--- src/rtl/piso_tx.sv ---
// Parallel-in serial-out transmitter: accepts a WIDTH-bit word on a load/ready
// handshake and shifts it out one bit per cycle, optionally followed by even parity.
module piso_tx #(
    parameter int WIDTH     = 4,
    parameter bit MSB_FIRST = 1'b1,
    parameter bit PARITY_EN = 1'b0
) (
    input  logic             clk,
    input  logic             rst,
    input  logic [WIDTH-1:0] a,
    input  logic             load,
    output logic             ready,
    output logic             sout,
    output logic             frame,
    output logic             done
);

    localparam int N  = WIDTH + int'(PARITY_EN);
    localparam int CW = $clog2(N);
    localparam logic [CW-1:0] LAST = CW'(N - 1);

    typedef enum logic {
        IDLE,
        SHIFT
    } state_t;

    state_t           state;
    logic [WIDTH-1:0] shreg;
    logic [CW-1:0]    cnt;
    logic             par;
    logic             accept;
    logic             first_bit;
    logic             next_bit;

    // Handshake: a word transfers on a rising edge where load and ready are both 1;
    // load with ready low is dropped, never queued. ready also opens on the last bit
    // so a new word can follow with no gap cycle.
    assign ready     = (state == IDLE) || (cnt == LAST);
    assign accept    = load && ready;
    assign first_bit = MSB_FIRST ? a[WIDTH-1] : a[0];
    assign next_bit  = MSB_FIRST ? shreg[WIDTH-1] : shreg[0];

    // shreg always holds the bits still to be sent, aligned so the next one sits at the output end
    function automatic logic [WIDTH-1:0] shift1(input logic [WIDTH-1:0] v);
        if (MSB_FIRST) shift1 = {v[WIDTH-2:0], 1'b0};
        else           shift1 = {1'b0, v[WIDTH-1:1]};
    endfunction

    always_ff @(posedge clk or negedge rst) begin
        if (!rst) begin
            state <= IDLE;
            shreg <= '0;
            cnt   <= '0;
            par   <= 1'b0;
            sout  <= 1'b0;
            frame <= 1'b0;
            done  <= 1'b0;
        end else if (accept) begin
            state <= SHIFT;
            shreg <= shift1(a);
            par   <= ^a;
            cnt   <= '0;
            sout  <= first_bit;
            frame <= 1'b1;
            done  <= 1'b0;
        end else if (state == SHIFT) begin
            if (cnt == LAST) begin
                state <= IDLE;
                cnt   <= '0;
                sout  <= 1'b0;
                frame <= 1'b0;
                done  <= 1'b0;
            end else begin
                cnt  <= cnt + CW'(1);
                done <= ((cnt + CW'(1)) == LAST);
                if ((int'(cnt) + 1) < WIDTH) begin
                    sout  <= next_bit;
                    shreg <= shift1(shreg);
                end else begin
                    sout <= par;
                end
            end
        end
    end

endmodule

--- config.mk ---
export PLATFORM = ihp-sg13g2
export DESIGN_NAME = piso_tx
export DESIGN_NICKNAME = d
export VERILOG_FILES = /design/src/rtl/piso_tx.sv
export SDC_FILE = /design/constraint.sdc
export NUM_CORES = 1
export LEC_CHECK = 0
export ABC_CLOCK_PERIOD_IN_PS = 1100
export BUFFER_PORTS_ARGS = -buffer_cell sg13g2_buf_2
export CORE_AREA = 20 20 83 86
export CTS_CLUSTER_SIZE = 5
export DETAILED_ROUTE_END_ITERATION = 8
export DIE_AREA = 0 0 103 106
export PLACE_DENSITY = 0.45
export SLEW_MARGIN = 5
export SYNTH_ARGS = -nofsm -noshare
export SYNTH_HDL_FRONTEND = slang
export SYNTH_SLANG_ARGS = --single-unit
--- constraint.sdc ---
create_clock -name clk -period 1.1 [get_ports clk]
set_clock_uncertainty 0.1 [all_clocks]
set_input_delay 0.11 -clock clk [delete_from_list [all_inputs] [get_ports clk]]
set_output_delay 0.11 -clock clk [all_outputs]
set_load 0.05 [all_outputs]
==> results of run 1 <==
-- power by group --
part	internal (mW)	switching [mW]
Combinational	0.186	0.228
Sequential	0.631	0.0776
Clock	0.0568	0.0687
Total	0.874	0.375
-- metrics by stage --
step | hold slack [ps] | std cells
2_1_floorplan | 104.1 | 36
3_3_place_gp | 188.4 | 47
3_5_place_dp | 192.5 | 47
4_1_cts | 32.16 | 51
5_1_grt | 27.15 | 51
6_report | 33.41 | 51
-- placed cells by master (no fill, tap or decap), drive strengths merged --
| master | count |
|---|---|
| a21oi | 3 |
| and2 | 2 |
| a22oi | 3 |
| nand2b | 1 |
| buf | 14 |
| mux2 | 5 |
| o21ai | 1 |
| dfrbpq | 9 |
| nor2b | 2 |
| nand3 | 1 |
| nand2 | 2 |
| nor2 | 2 |
| xor2 | 1 |
| inv | 5 |
-- worst max-delay path, delay by kind of cell, from the launching register on --
kind          cells  cell delay, ps
flops             1             250
simple gates      2             190
buf+inv           2             180
-- state kept, by name (all words and copies together) (netlist names) --
register	flops
shreg	3
cnt	2
done	1
frame	1
sout	1
state	1
-- cell type report --
cell class | count | area share, %
Multi-Input combinational cell | 23 | 30.53
Sequential cell | 9 | 51.16
Clock inverter | 1 | 0.6316
Clock buffer | 3 | 3.158
Timing Repair Buffer | 11 | 11.37
Inverter | 4 | 3.158
-- synth_stat cells --
master    instances  area (sq um)
xor2_1            1         14.52
nor2_1            2         14.52
and2_1            1         9.072
dfrbpq_1          9         440.9
nand2_2           1         10.89
nor2b_1           2         18.14
nand2_1           1         7.258
inv_4             1         10.89
a21oi_1           3         27.22
and2_2            1         10.89
nand2b_1          1         9.072
mux2_1            5         90.72
a22oi_1           3         32.55
inv_1             3         16.33
nand3_1           1         9.072
o21ai_1           1         9.072
-- path summary, 6_finish.rpt --
path,start,endpoint,slack (ps),cells after the start
setup / recovery,cnt[0],ready,110,4
min in group asynchronous,rst,state,60,1
hold / removal,a[3],sout,30,3
hold reg to reg,done,done,210,2
max in group asynchronous,rst,frame,630,2
setup reg to reg,cnt[0],shreg[2],250,4
-- kinds of logic (layout without fill, tap and decap cells) --
kind of cell	count (synthesis)	after routing	synth area share, %
muxes	5	5	12.41
and+or+nand+nor	10	10	12.16
buffers and inverters	4	19	3.723
xor gates and xnor gates	1	1	1.985
AOI/OAI and AO/OA	7	7	9.415
DFF	9	9	60.31
-- layer usage --
layer | vias to the layer above | global-route usage, %
Metal2 | 117 | 4.874
Metal1 | 158 | -
Metal4 | 0 | 0
Metal3 | 0 | 2.567
Metal5 | - | 0
==> flow_metrics.env, run 1 <==
export IMPL_cts_root_buf="buf_2"
export IMPL_grt_max_degree=9
export IMPL_cp_slowest_cell="dfrbpq_1"
export IMPL_tightest_slew_ps=155.9
export IMPL_drt_pre_antenna_iters=2
export IMPL_cts_buffer_depth=2
export IMPL_synthDistinctLibCells=16
export IMPL_crit_arrival_ps=780
export IMPL_syn_cell_area_sq_um=731.2
export IMPL_cts_tree="built"
export IMPL_core_area_sq_um=3774
export IMPL_crit_type="flip-flop to primary output"
export IMPL_hold_buffers=0
export IMPL_cp_data_required_time_ps=890
export IMPL_fin_area_sq_um=861.8
export IMPL_yosys_warnings=1
export IMPL_highest_layer="Metal3"
export IMPL_io_pins=11
export IMPL_drc=0
export IMPL_grt_pass1_vias=312
export IMPL_cp_end_kind="primary output"
export IMPL_cap_violations=0
export IMPL_dieHeight_um=106
export IMPL_cpPeakStageDelay_ps=250
export IMPL_finalSetupViolations=0
export IMPL_place_area_sq_um=829.2
export IMPL_die_area_sq_um=10920
export IMPL_fanout_violations=0
export IMPL_path_clk_slew_ps=50
export IMPL_cts_sinks=9
export IMPL_crit_path_cell_trace="nand2_2 > and2_2 > inv_4 > buf_2"
export IMPL_wl_per_cell_um=24.55
export IMPL_rsz0062_at_grt="false"
export IMPL_cts_resized=0
export IMPL_postCtsSetupRepairBufs=0
export IMPL_synth_cells=36
export IMPL_relSlewSlack_pct=93.78
export IMPL_taps=0
export IMPL_multi_input_area_sq_um=263.1
export IMPL_gr_total_overflow=0
export IMPL_n_antenna_cell=0
export IMPL_fillers=273
export IMPL_power_mw=1.249
export IMPL_track_usage_pct=1.772
export IMPL_cp_max_fo=5
export IMPL_portBuffers=10
export IMPL_rows=16
export IMPL_clk_latency_ps=160
export IMPL_fin_ws_ps=106.2
export IMPL_final_util_pct=22.84
export IMPL_num_nets_final=59
export IMPL_seq_area_sq_um=440.9
export IMPL_ys_ff_latch=9
export IMPL_synth_seq_area_share_pct=60.31
export IMPL_startpoint_type="flip-flop"
export IMPL_finalSetupTns_ps=0
export IMPL_antenna_found_initial=0
export IMPL_timing_fmax_mhz=1006
export IMPL_h_tree_depth=1
export IMPL_numCtsBuffers=3
export IMPL_dp_slack_ps=254.6
export IMPL_drive_above_1_share_pct=31.37
export IMPL_vias=275
export IMPL_metal4_length_um=0
export IMPL_finalHoldViolCount=0
export IMPL_ant_nets=0
export IMPL_syn_to_final_growth_pct=17.87
export IMPL_wl_metal2_um=749
export IMPL_leakage_nw=183.8
export IMPL_synth_nets=43
export IMPL_period_share_pct=90.35
export IMPL_die_w_um=103
export IMPL_ir_worst_vdd_mv=3.835
export IMPL_drv_slew=0
export IMPL_start_util_pct=19.37
export IMPL_p_per_area_nw_per_um2=1449
export IMPL_hpwl_um=996.3
export IMPL_gp_congestion=0.4570
export IMPL_wl_metal3_um=503
export IMPL_period_minus_slack_ps=993.8
export IMPL_hp_class="primary input to flip-flop"
export IMPL_grt_first_pass_wirelength_um=1980
export IMPL_status="finished, final reports clean"
export IMPL_via_per_inst=5.392
export IMPL_drtIter0Drc=17
export IMPL_drt_total_wl_um=1252
export IMPL_synth_area_per_cell_sq_um=20.31
No activity file was read; power rests on OpenSTA's default activity.
==> run 2, diff against run 1 <==
- CAP_MARGIN: default -> 20
- CTS_BUF_LIST: default -> sg13g2_buf_8
==> run 2 against run 1 <==
Sequential cell count unchanged. Non-clock buffer count did not move. Cell count unchanged. Via count rose by 1.1%. Die area did not move. Sequential power about the same. Clock power increased by 130%. Highest routed layer unchanged.
==> flow_metrics.env, run 2 (same netlist as run 1, synthesis figures left out) <==
export IMPL_finalSetupViolations=0
export IMPL_portBuffers=10
export IMPL_reg_top3="shreg (3), cnt (2)"
export IMPL_critPathTopFamily="flip-flops"
export IMPL_die_w_um=103
export IMPL_final_util_pct=23.99
export IMPL_dieHeight_um=106
export IMPL_hold_buffers=0
export IMPL_grt_max_degree=9
export IMPL_relSlewSlack_pct=93.78
export IMPL_gr_total_overflow=0
export IMPL_start_util_pct=19.37
export IMPL_power_mw=1.413
export IMPL_p_sw_mw=0.3892
export IMPL_taps=0
export IMPL_internal_power_mw=1.024
export IMPL_drt_total_wl_um=1242
export IMPL_ir_worst_vdd_mv=3.834
export IMPL_timing_fmax_mhz=1060
export IMPL_p_per_area_nw_per_um2=1561
export IMPL_multi_input_area_sq_um=263.1
export IMPL_critPathLaunch="cnt[0]"
export IMPL_grt_pass1_vias=316
export IMPL_finalHoldViolCount=0
export IMPL_fin_area_sq_um=905.4
export IMPL_comb_power_share_pct=29.2
export IMPL_largest_reg_flops=3
export IMPL_dp_cells=47
export IMPL_sw_frac_of_total_pct=27.54
export IMPL_largest_register="shreg"
export IMPL_cts_sinks=9
export IMPL_crit_arrival_ps=730
export IMPL_drv_slew=0
export IMPL_numCtsBuffers=3
export IMPL_cts_tree="built"
export IMPL_die_area_sq_um=10920
export IMPL_cp_end_kind="primary output"
export IMPL_core_area_sq_um=3774
export IMPL_n_antenna_cell=0
export IMPL_min_from="a[3]"
export IMPL_drtIter0Drc=14
export IMPL_cp_max_fo=5
export IMPL_status="finished, final reports clean"
export IMPL_h_tree_depth=1
export IMPL_cpPeakStageDelay_ps=240
export IMPL_fin_ws_ps=156.2
export IMPL_clk_latency_ps=120
export IMPL_period_minus_slack_ps=943.8
export IMPL_drc=0
export IMPL_drive_above_1_share_pct=31.37
export IMPL_cp_slowest_cell="dfrbpq_1"
export IMPL_mostFrequentLayoutCells="buf_2, dfrbpq_1, mux2_1, inv_1"
export IMPL_leakage_nw=183.0
export IMPL_fillers=268
export IMPL_period_share_pct=85.80
export IMPL_hpwl_um=996.3
export IMPL_syn_to_final_growth_pct=23.82
export IMPL_gp_congestion=0.4570
export IMPL_tightest_slew_ps=155.9
export IMPL_vias=278
export IMPL_via_per_inst=5.451
export IMPL_cp_data_required_time_ps=890
export IMPL_path_clk_slew_ps=20
export IMPL_postCtsSetupRepairBufs=0
export IMPL_antenna_found_initial=0
export IMPL_path_buf_inv=2
export IMPL_p_clk_share_pct=20.4
export IMPL_hp_class="primary input to flip-flop"
export IMPL_cap_violations=0
export IMPL_drt_pre_antenna_iters=2
export IMPL_fanout_violations=0
export IMPL_num_nets_final=59
export IMPL_rsz0062_at_grt="false"
export IMPL_grt_first_pass_wirelength_um=1980
export IMPL_reg2reg_from="cnt[0]"
export IMPL_cts_resized=0
export IMPL_place_area_sq_um=829.2
export IMPL_startpoint_type="flip-flop"
export IMPL_wl_metal2_um=736
export IMPL_finalSetupTns_ps=0
export IMPL_highest_layer="Metal3"
export IMPL_seq_area_sq_um=440.9
export IMPL_wl_metal3_um=505
export IMPL_track_usage_pct=1.772
export IMPL_layout_commonest_cell="buf_2"
export IMPL_ant_nets=0
export IMPL_wl_per_cell_um=24.35
export IMPL_metal4_length_um=0
export IMPL_io_pins=11
export IMPL_crit_path_cell_trace="nand2_2 > and2_2 > inv_4 > buf_2"
export IMPL_cts_root_buf="buf_8"
export IMPL_cts_buffer_depth=2
export IMPL_holdWs_ps=72.78
export IMPL_fin_cells=51
export IMPL_rows=16
export IMPL_dp_slack_ps=254.6
export IMPL_p_seq_share_pct=50.4
export IMPL_crit_type="flip-flop to primary output"
run 2: cell count changes in the layout (fill, tap and decap cells not counted):
cell | before | now
buf_2 | 13 | 10
buf_8 | 0 | 3
run 2: final cells by class:
type / count / share of cell area (%)
sequential: 9 / 48.70
multi-input combinational: 23 / 29.06
timing repair buffer: 11 / 10.82
clock buffer: 3 / 7.816
inverter: 4 / 3.006
clock inverter: 1 / 0.6012
run 2: final timing paths:
check	endpoint	slack, ps	cells past startpoint
hold / removal	sout	70	3
min in group asynchronous	state	90	1
max in group asynchronous	frame	590	2
setup reg to reg	shreg[2]	270	4
setup / recovery	ready	160	4
hold reg to reg	done	200	2
run 2: per-layer routing:
| layer | GRT usage, % | vias to the layer above |
|---|---|---|
| Metal1 | - | 158 |
| Metal2 | 4.736 | 120 |
| Metal3 | 2.666 | 0 |
| Metal4 | 0 | 0 |
| Metal5 | 0 | - |
run 2: power by group through the flow:
stage / registers, mW / clock network (mW) / logic, mW
6_report: 0.712 / 0.289 / 0.413
5_1_grt: 0.728 / 0.308 / 0.444
4_1_cts: 0.716 / 0.294 / 0.421
3_5_place_dp: 0.717 / 0 / 0.422
3_3_place_gp: 0.713 / 0 / 0.424
2_1_floorplan: 0.767 / 0 / 0.256
run 2: tightest hold or removal path, delay by kind of cell:
| family | cells | cell delay [ps] |
|---|---|---|
| buffers and inverters | 1 | 60 |
| AO/OA/AOI/OAI | 1 | 50 |
| AND/OR/NAND/NOR | 1 | 40 |
